--- config.mk ---
export PLATFORM = asap7
export DESIGN_NAME = efc_fire_sequencer
export DESIGN_NICKNAME = d
export VERILOG_FILES = /design/src/rtl/efc_pkg.sv /design/src/rtl/efc_fire_arb.sv /design/src/rtl/efc_fire_sequencer.sv
export SDC_FILE = /design/constraint.sdc
export NUM_CORES = 1
export LEC_CHECK = 0
export BUFFER_PORTS_ARGS = -buffer_cell BUFx2_ASAP7_75t_R
export CAP_MARGIN = 10
export CORE_MARGIN = 1.5
export CORE_UTILIZATION = 46
export CORNER = BC
export DETAILED_ROUTE_END_ITERATION = 12
export PLACE_DENSITY = 0.72
export REMOVE_ABC_BUFFERS = 1
export SLEW_MARGIN = 10
export SYNTH_ARGS = -nofsm -noshare
export SYNTH_HDL_FRONTEND = slang
export SYNTH_HIERARCHICAL = 1
export SYNTH_MINIMUM_KEEP_SIZE = 0
export SYNTH_SLANG_ARGS = --single-unit
--- constraint.sdc ---
# times in ps, capacitances in fF
create_clock -name clk -period 190 [get_ports clk]
set_input_delay 38 -clock clk [delete_from_list [all_inputs] [get_ports clk]]
set_output_delay 38 -clock clk [all_outputs]
set_load 10 [all_outputs]
--- src/rtl/efc_pkg.sv ---
// Shared types and constants for the EFC firing sequencer: transition/place counts, FSM states,
// transition preset table and a one-hot to index helper.
package efc_pkg;

  localparam int unsigned NUM_T = 7;
  localparam int unsigned NUM_P = 8;
  localparam int unsigned IDX_W = 3;

  typedef enum logic [1:0] {
    StIdle,
    StFire,
    StSettle
  } state_e;

  // Input places each transition consumes from; t0 and t1 contend for {p0,p1}.
  localparam logic [NUM_P-1:0] PRESET [NUM_T] = '{
    8'h03, 8'h03, 8'h04, 8'h08, 8'h10, 8'h20, 8'hC0
  };

  function automatic logic [IDX_W-1:0] onehot_idx(input logic [NUM_T-1:0] oh);
    logic [IDX_W-1:0] idx;
    idx = '0;
    for (int i = 0; i < NUM_T; i++) begin
      if (oh[i]) idx = IDX_W'(i);
    end
    return idx;
  endfunction

endpackage

--- src/rtl/efc_fire_arb.sv ---
// Picks one firing candidate. Round-robin from the pointer when EFC_FIRE_RR_ARB_EN is defined,
// otherwise fixed priority with the lowest index winning.
module efc_fire_arb
  import efc_pkg::*;
(
  input  logic [NUM_T-1:0] cand,
  input  logic [IDX_W-1:0] pointer,
  output logic [NUM_T-1:0] grant
);

`ifdef EFC_FIRE_RR_ARB_EN
  logic             found;
  logic [IDX_W-1:0] j;

  // Walk upward from the pointer, wrapping past the last transition.
  always_comb begin
    grant = '0;
    found = 1'b0;
    j     = '0;
    for (int k = 0; k < NUM_T; k++) begin
      j = IDX_W'((int'(pointer) + k) % NUM_T);
      if (!found && cand[j]) begin
        grant[j] = 1'b1;
        found    = 1'b1;
      end
    end
  end
`else
  logic unused_pointer;
  assign unused_pointer = ^pointer;
  assign grant          = cand & (~cand + 1'b1);
`endif

endmodule

--- src/rtl/efc_fire_sequencer.sv ---
// Petri-net firing sequencer: fires one enabled, requested transition at a time and waits for the
// marking to settle. Define EFC_FIRE_RR_ARB_EN for round-robin arbitration.
module efc_fire_sequencer
  import efc_pkg::*;
#(
  parameter int unsigned SETTLE_CYCLES = 2,
  parameter int unsigned DLK_TIMEOUT   = 15
) (
  input  logic             clk,
  input  logic             reset,
  input  logic [NUM_T-1:0] req,
  input  logic [NUM_P-1:0] mark,
  output logic [NUM_T-1:0] fire,
  output logic             busy,
  output logic             deadlock
);

  localparam logic [3:0] SettleLast = 4'(SETTLE_CYCLES - 1);
  localparam logic [7:0] DlkThresh  = 8'(DLK_TIMEOUT);

  state_e           state_q, state_d;
  logic [NUM_T-1:0] fire_q, fire_d;
  logic [3:0]       settle_q, settle_d;
  logic [7:0]       blk_q, blk_d;
  logic             busy_q, busy_d;
  logic             deadlock_q, deadlock_d;
  logic [NUM_T-1:0] enabled, cand, grant;
  logic [IDX_W-1:0] ptr;

  always_comb begin
    enabled = '0;
    for (int i = 0; i < NUM_T; i++) begin
      enabled[i] = ((mark & PRESET[i]) == PRESET[i]);
    end
  end

  assign cand = req & enabled;

  efc_fire_arb u_arb (
    .cand    (cand),
    .pointer (ptr),
    .grant   (grant)
  );

`ifdef EFC_FIRE_RR_ARB_EN
  logic [IDX_W-1:0] ptr_q, ptr_d, grant_idx;

  assign grant_idx = onehot_idx(grant);
  assign ptr       = ptr_q;

  always_comb begin
    ptr_d = ptr_q;
    if (state_q == StIdle && cand != '0) begin
      ptr_d = (grant_idx == IDX_W'(NUM_T - 1)) ? '0 : grant_idx + 1'b1;
    end
  end

  always_ff @(posedge clk) begin
    if (reset) ptr_q <= '0;
    else       ptr_q <= ptr_d;
  end
`else
  assign ptr = '0;
`endif

  always_comb begin
    state_d  = state_q;
    fire_d   = '0;
    settle_d = settle_q;
    blk_d    = blk_q;
    unique case (state_q)
      StIdle: begin
        if (cand != '0) begin
          state_d = StFire;
          fire_d  = grant;
        end
        // Count only cycles where someone is waiting but nothing can fire.
        if (req != '0 && cand == '0) begin
          if (blk_q != 8'hFF) blk_d = blk_q + 8'd1;
        end else begin
          blk_d = '0;
        end
      end
      StFire: begin
        state_d  = StSettle;
        settle_d = '0;
      end
      StSettle: begin
        if (settle_q == SettleLast) state_d = StIdle;
        else                        settle_d = settle_q + 4'd1;
      end
      default: state_d = StIdle;
    endcase
    busy_d     = (state_d != StIdle);
    deadlock_d = (blk_d >= DlkThresh);
  end

  always_ff @(posedge clk) begin
    if (reset) begin
      state_q    <= StIdle;
      fire_q     <= '0;
      settle_q   <= '0;
      blk_q      <= '0;
      busy_q     <= 1'b0;
      deadlock_q <= 1'b0;
    end else begin
      state_q    <= state_d;
      fire_q     <= fire_d;
      settle_q   <= settle_d;
      blk_q      <= blk_d;
      busy_q     <= busy_d;
      deadlock_q <= deadlock_d;
    end
  end

  assign fire     = fire_q;
  assign busy     = busy_q;
  assign deadlock = deadlock_q;

endmodule

==> qor.log <==
[yosys] Synth cell types 30
[yosys] mapped cell area 17.76 sq um
[detailed_routing] DR iter-0 viols 20
[detailed_routing] total routed wire length on the M2 layer 110 um
[power_and_ir_drop] net switching power 0.1117 mW
[floorplan] Vert. Die Dim 9.213 um
[yosys] warnings from Yosys 33
[floorplan] Die Span X 9.213 um
[timing] RSZ-0062 raised after global routing false
[yosys] Syn Inst Count 148
[power_and_ir_drop] Comb pwr share 24.8%
[final_layout] number of antenna repair diodes 0
[placement] HPWL after detailed placement 250.3 um
[detailed_routing] DRT antenna net count 0
[floorplan] total die area 84.88 sq um
[detailed_routing] post-detailed-route wirelength per cell 1.338 um
[global_routing] GR Overflow Total 0
[setup_path] element type at the critical path start flip-flop
[setup_path] Worst path slowest cell DFFHQNx1_ASAP7_75t_R
[setup_path] crit path max fanout 5
[cts] root buffer selected by CTS BUFx2_ASAP7_75t_R
[detailed_routing] sum of M4 wire segment lengths after detailed routing 35 um
[detailed_routing] top layer reached by signal wires M5
[global_routing] via count of the first global-routing pass 1242
[cts] CTS Hold Buffers Added 0
[timing] actual slew at the worst max-slew pin 43.58 ps
[floorplan] initial standard-cell utilization of the core 48.56%
[cts] clock slew at the register clock pins of the worst setup and hold paths 27 ps
[status] result of the run complete, no violations
[detailed_routing] final routed DRC violation total 0
[timing] fin crit share 91.94%
[setup_path] top cell family by delay on the critical path simple AND/OR/NAND/NOR gates
[timing] Setup WS post-layout 15.30 ps
[global_routing] overall global routing resource usage 4.478%
[placement] post-placement cell count 218
[yosys] sequential share of the synthesized area 37.77%
[setup_path] required arrival time at the worst endpoint 219 ps
[yosys] register bit total from synthesis 23
[final_layout] most common cell after layout, fill and taps aside BUFx2_ASAP7_75t_R
[final_layout] number of non-filler instances in the completed layout 222
[setup_path] signal arrival time at the worst endpoint 204 ps
[detailed_routing] wire length on M3 142 um
[setup_path] chain of cells forming the critical path OR5x1 > OA21x2 > OR4x1 > AOI21x1 > AO32x2
[final_layout] share of post-route cells with drive strength above 1 41.01%
[cts] clk sinks 23
[detailed_routing] number of vias per cell after detailed routing 5.838
[timing] total negative slack 0 ps
[cts] post-cts repair resize count 0
[detailed_routing] first-pass detailed-route iteration total 2
[timing] Max Freq 5.724 GHz
[cts] Max Buffers Root-to-Sink 2
[cts] TritonCTS clock tree done
[power_and_ir_drop] Power Internal 0.2587 mW
[power_and_ir_drop] switching power share of the total 30.16%
[placement] routability congestion estimate 0.5100
[timing] Rel. slew slack 86.38%
[placement] minimum setup slack after placement 0.8534 ps
[timing] final number of setup-violating endpoints 0
[global_routing] maximum number of pins on one net before global-route repair 13
[final_layout] highest-count cells in the layout ignoring fill and taps BUFx2_ASAP7_75t_R (29), INVx1_ASAP7_75t_R (23), DFFHQNx1_ASAP7_75t_R (23)
[detailed_routing] overall routed net length 297 um
[cts] Clk Latency, worst-skew pair 35 ps
[cts] htree depth 1
[timing] Hold Fails Final Rpt 0
[timing] final critical-path required period 174.7 ps
[final_layout] fin nets 196
[worst_hold_path] class of the tightest hold or removal check in2reg
[timing] worst setup skew after layout 2.643 ps
[setup_path] buffers plus inverters on the worst setup path 0
[global_routing] first-pass GRT wire length 513 um
[setup_path] type of the worst setup path reg2reg
[setup_path] Critical Path Max Stage Delay 51 ps
[timing] count of pins over their slew limit 0
[detailed_routing] vias after detailed routing 1296
[cts] post-CTS repair timing setup buffer count 0
[cts] clock buffer count from CTS 3
[floorplan] number of rows in the core area 22
[power_and_ir_drop] static leakage 13.44 nW
[run] number of violations of the max-capacitance limit 0
[setup_path] Worst Setup End Kind flip-flop
[floorplan] IO Pins 26
[placement] quantity of I/O buffers inserted on ports 25
[power_and_ir_drop] clock group share of total power 22.0%
[floorplan] core region area 36.57 sq um
[yosys] synthesized area per cell 0.1200 sq um
[final_layout] growth of design area from synthesis to finish 19.87%
[power_and_ir_drop] sequential share of power 53.2%
[power_and_ir_drop] power per cell area 17400 nW/um^2
[power_and_ir_drop] Max IR drop VDD 4.128 mV
==> final cells by class <==
cell class | instances | area (sq um)
Sequential cell | 23 | 6.707
Multi-Input combinational cell | 95 | 9.477
Inverter | 23 | 1.006
Fill cell | 177 | 15.28
Clock buffer | 4 | 0.2916
Tap cell | 44 | 1.283
Timing Repair Buffer | 33 | 2.522
==> flip-flops by register name (all words and copies together) (netlist names) <==
name / cells
blk_q: 8
state_q: 2
busy: 1
deadlock: 1
settle_q: 4
fire: 7
==> synthesized netlist by cell type <==
master | count | area share (%)
OR2x2_ASAP7_75t_R | 5 | 2.5
AO32x1_ASAP7_75t_R | 1 | 0.66
OA211x2_ASAP7_75t_R | 4 | 2.6
DFFHQNx1_ASAP7_75t_R | 23 | 38
XNOR2x2_ASAP7_75t_R | 1 | 0.90
NAND2x1_ASAP7_75t_R | 8 | 3.9
NOR2x2_ASAP7_75t_R | 1 | 0.82
AND3x1_ASAP7_75t_R | 11 | 5.4
OA21x2_ASAP7_75t_R | 3 | 1.7
BUFx3_ASAP7_75t_R | 1 | 0.49
TIELOx1_ASAP7_75t_R | 1 | 0.25
AND4x2_ASAP7_75t_R | 2 | 1.3
NOR2x1_ASAP7_75t_R | 9 | 4.4
AO33x2_ASAP7_75t_R | 1 | 0.82
OR4x1_ASAP7_75t_R | 4 | 2.3
INVx1_ASAP7_75t_R | 23 | 5.7
AOI21x1_ASAP7_75t_R | 6 | 3.9
BUFx6f_ASAP7_75t_R | 1 | 0.82
AOI211x1_ASAP7_75t_R | 1 | 0.99
OAI21x1_ASAP7_75t_R | 2 | 1.3
OR3x1_ASAP7_75t_R | 7 | 3.4
BUFx2_ASAP7_75t_R | 4 | 1.6
AND2x2_ASAP7_75t_R | 18 | 8.9
AOI221x1_ASAP7_75t_R | 1 | 1.1
OR5x1_ASAP7_75t_R | 2 | 1.3
AO21x1_ASAP7_75t_R | 3 | 1.5
AO32x2_ASAP7_75t_R | 1 | 0.74
AO22x1_ASAP7_75t_R | 2 | 1.5
AND4x1_ASAP7_75t_R | 1 | 0.57
AND5x1_ASAP7_75t_R | 1 | 0.66
==> through the flow <==
step	hold WS (ps)	util, %	power (mW)	cell area (sq um)
finish	12.48	58.21	0.3705	21.29
global route	11.71	58.21	0.3820	21.29
floorplan	32.73	-	0.2721	17.19
CTS	12.09	58.21	0.3726	21.29
global placement	46.84	57.42	0.2956	21.00
detailed placement	47.64	57.42	0.2964	21.00
==> layer usage <==
metal	vias to the layer above	global-route usage (%)
M7	-	0
M6	0	0
M5	0	2.056
M4	12	1.889
M3	77	8.541
M2	652	9.402
M1	555	-
==> kinds of logic (layout without fill, tap and decap cells) <==
group           Yosys count  count (layout)  synth area share, %
compound gates           25              25                16.91
xor+xnor                  1               1               0.9031
simple gates             69              69                35.55
buf+inv                  29              60                8.621
other cells               1               0               0.2463
flops                    23              23                37.77
==> worst paths after layout <==
kind,start,to,slack [ps],depth (start not counted)
hold / removal,reset,settle_q[1],12,2
setup / recovery,blk_q[6],deadlock,15,5
setup reg to reg,blk_q[6],deadlock,15,5
hold reg to reg,blk_q[3],blk_q[3],49,1
==> power groups by stage <==
stage | clock (mW) | combinational, mW | sequential, mW
6_report | 0.0814 | 0.0919 | 0.197
5_1_grt | 0.0884 | 0.0959 | 0.198
4_1_cts | 0.0833 | 0.0921 | 0.197
3_5_place_dp | 0 | 0.0919 | 0.205
3_3_place_gp | 0 | 0.0910 | 0.205
2_1_floorplan | 0 | 0.0631 | 0.209
==> worst reg2reg max path: cells and delay by family (launching register included) <==
family | cells | stage delay [ps]
AOI/OAI and AO/OA | 3 | 52
DFF | 1 | 51
and+or+nand+nor | 2 | 67
No activity file was read; power rests on OpenSTA's default activity.
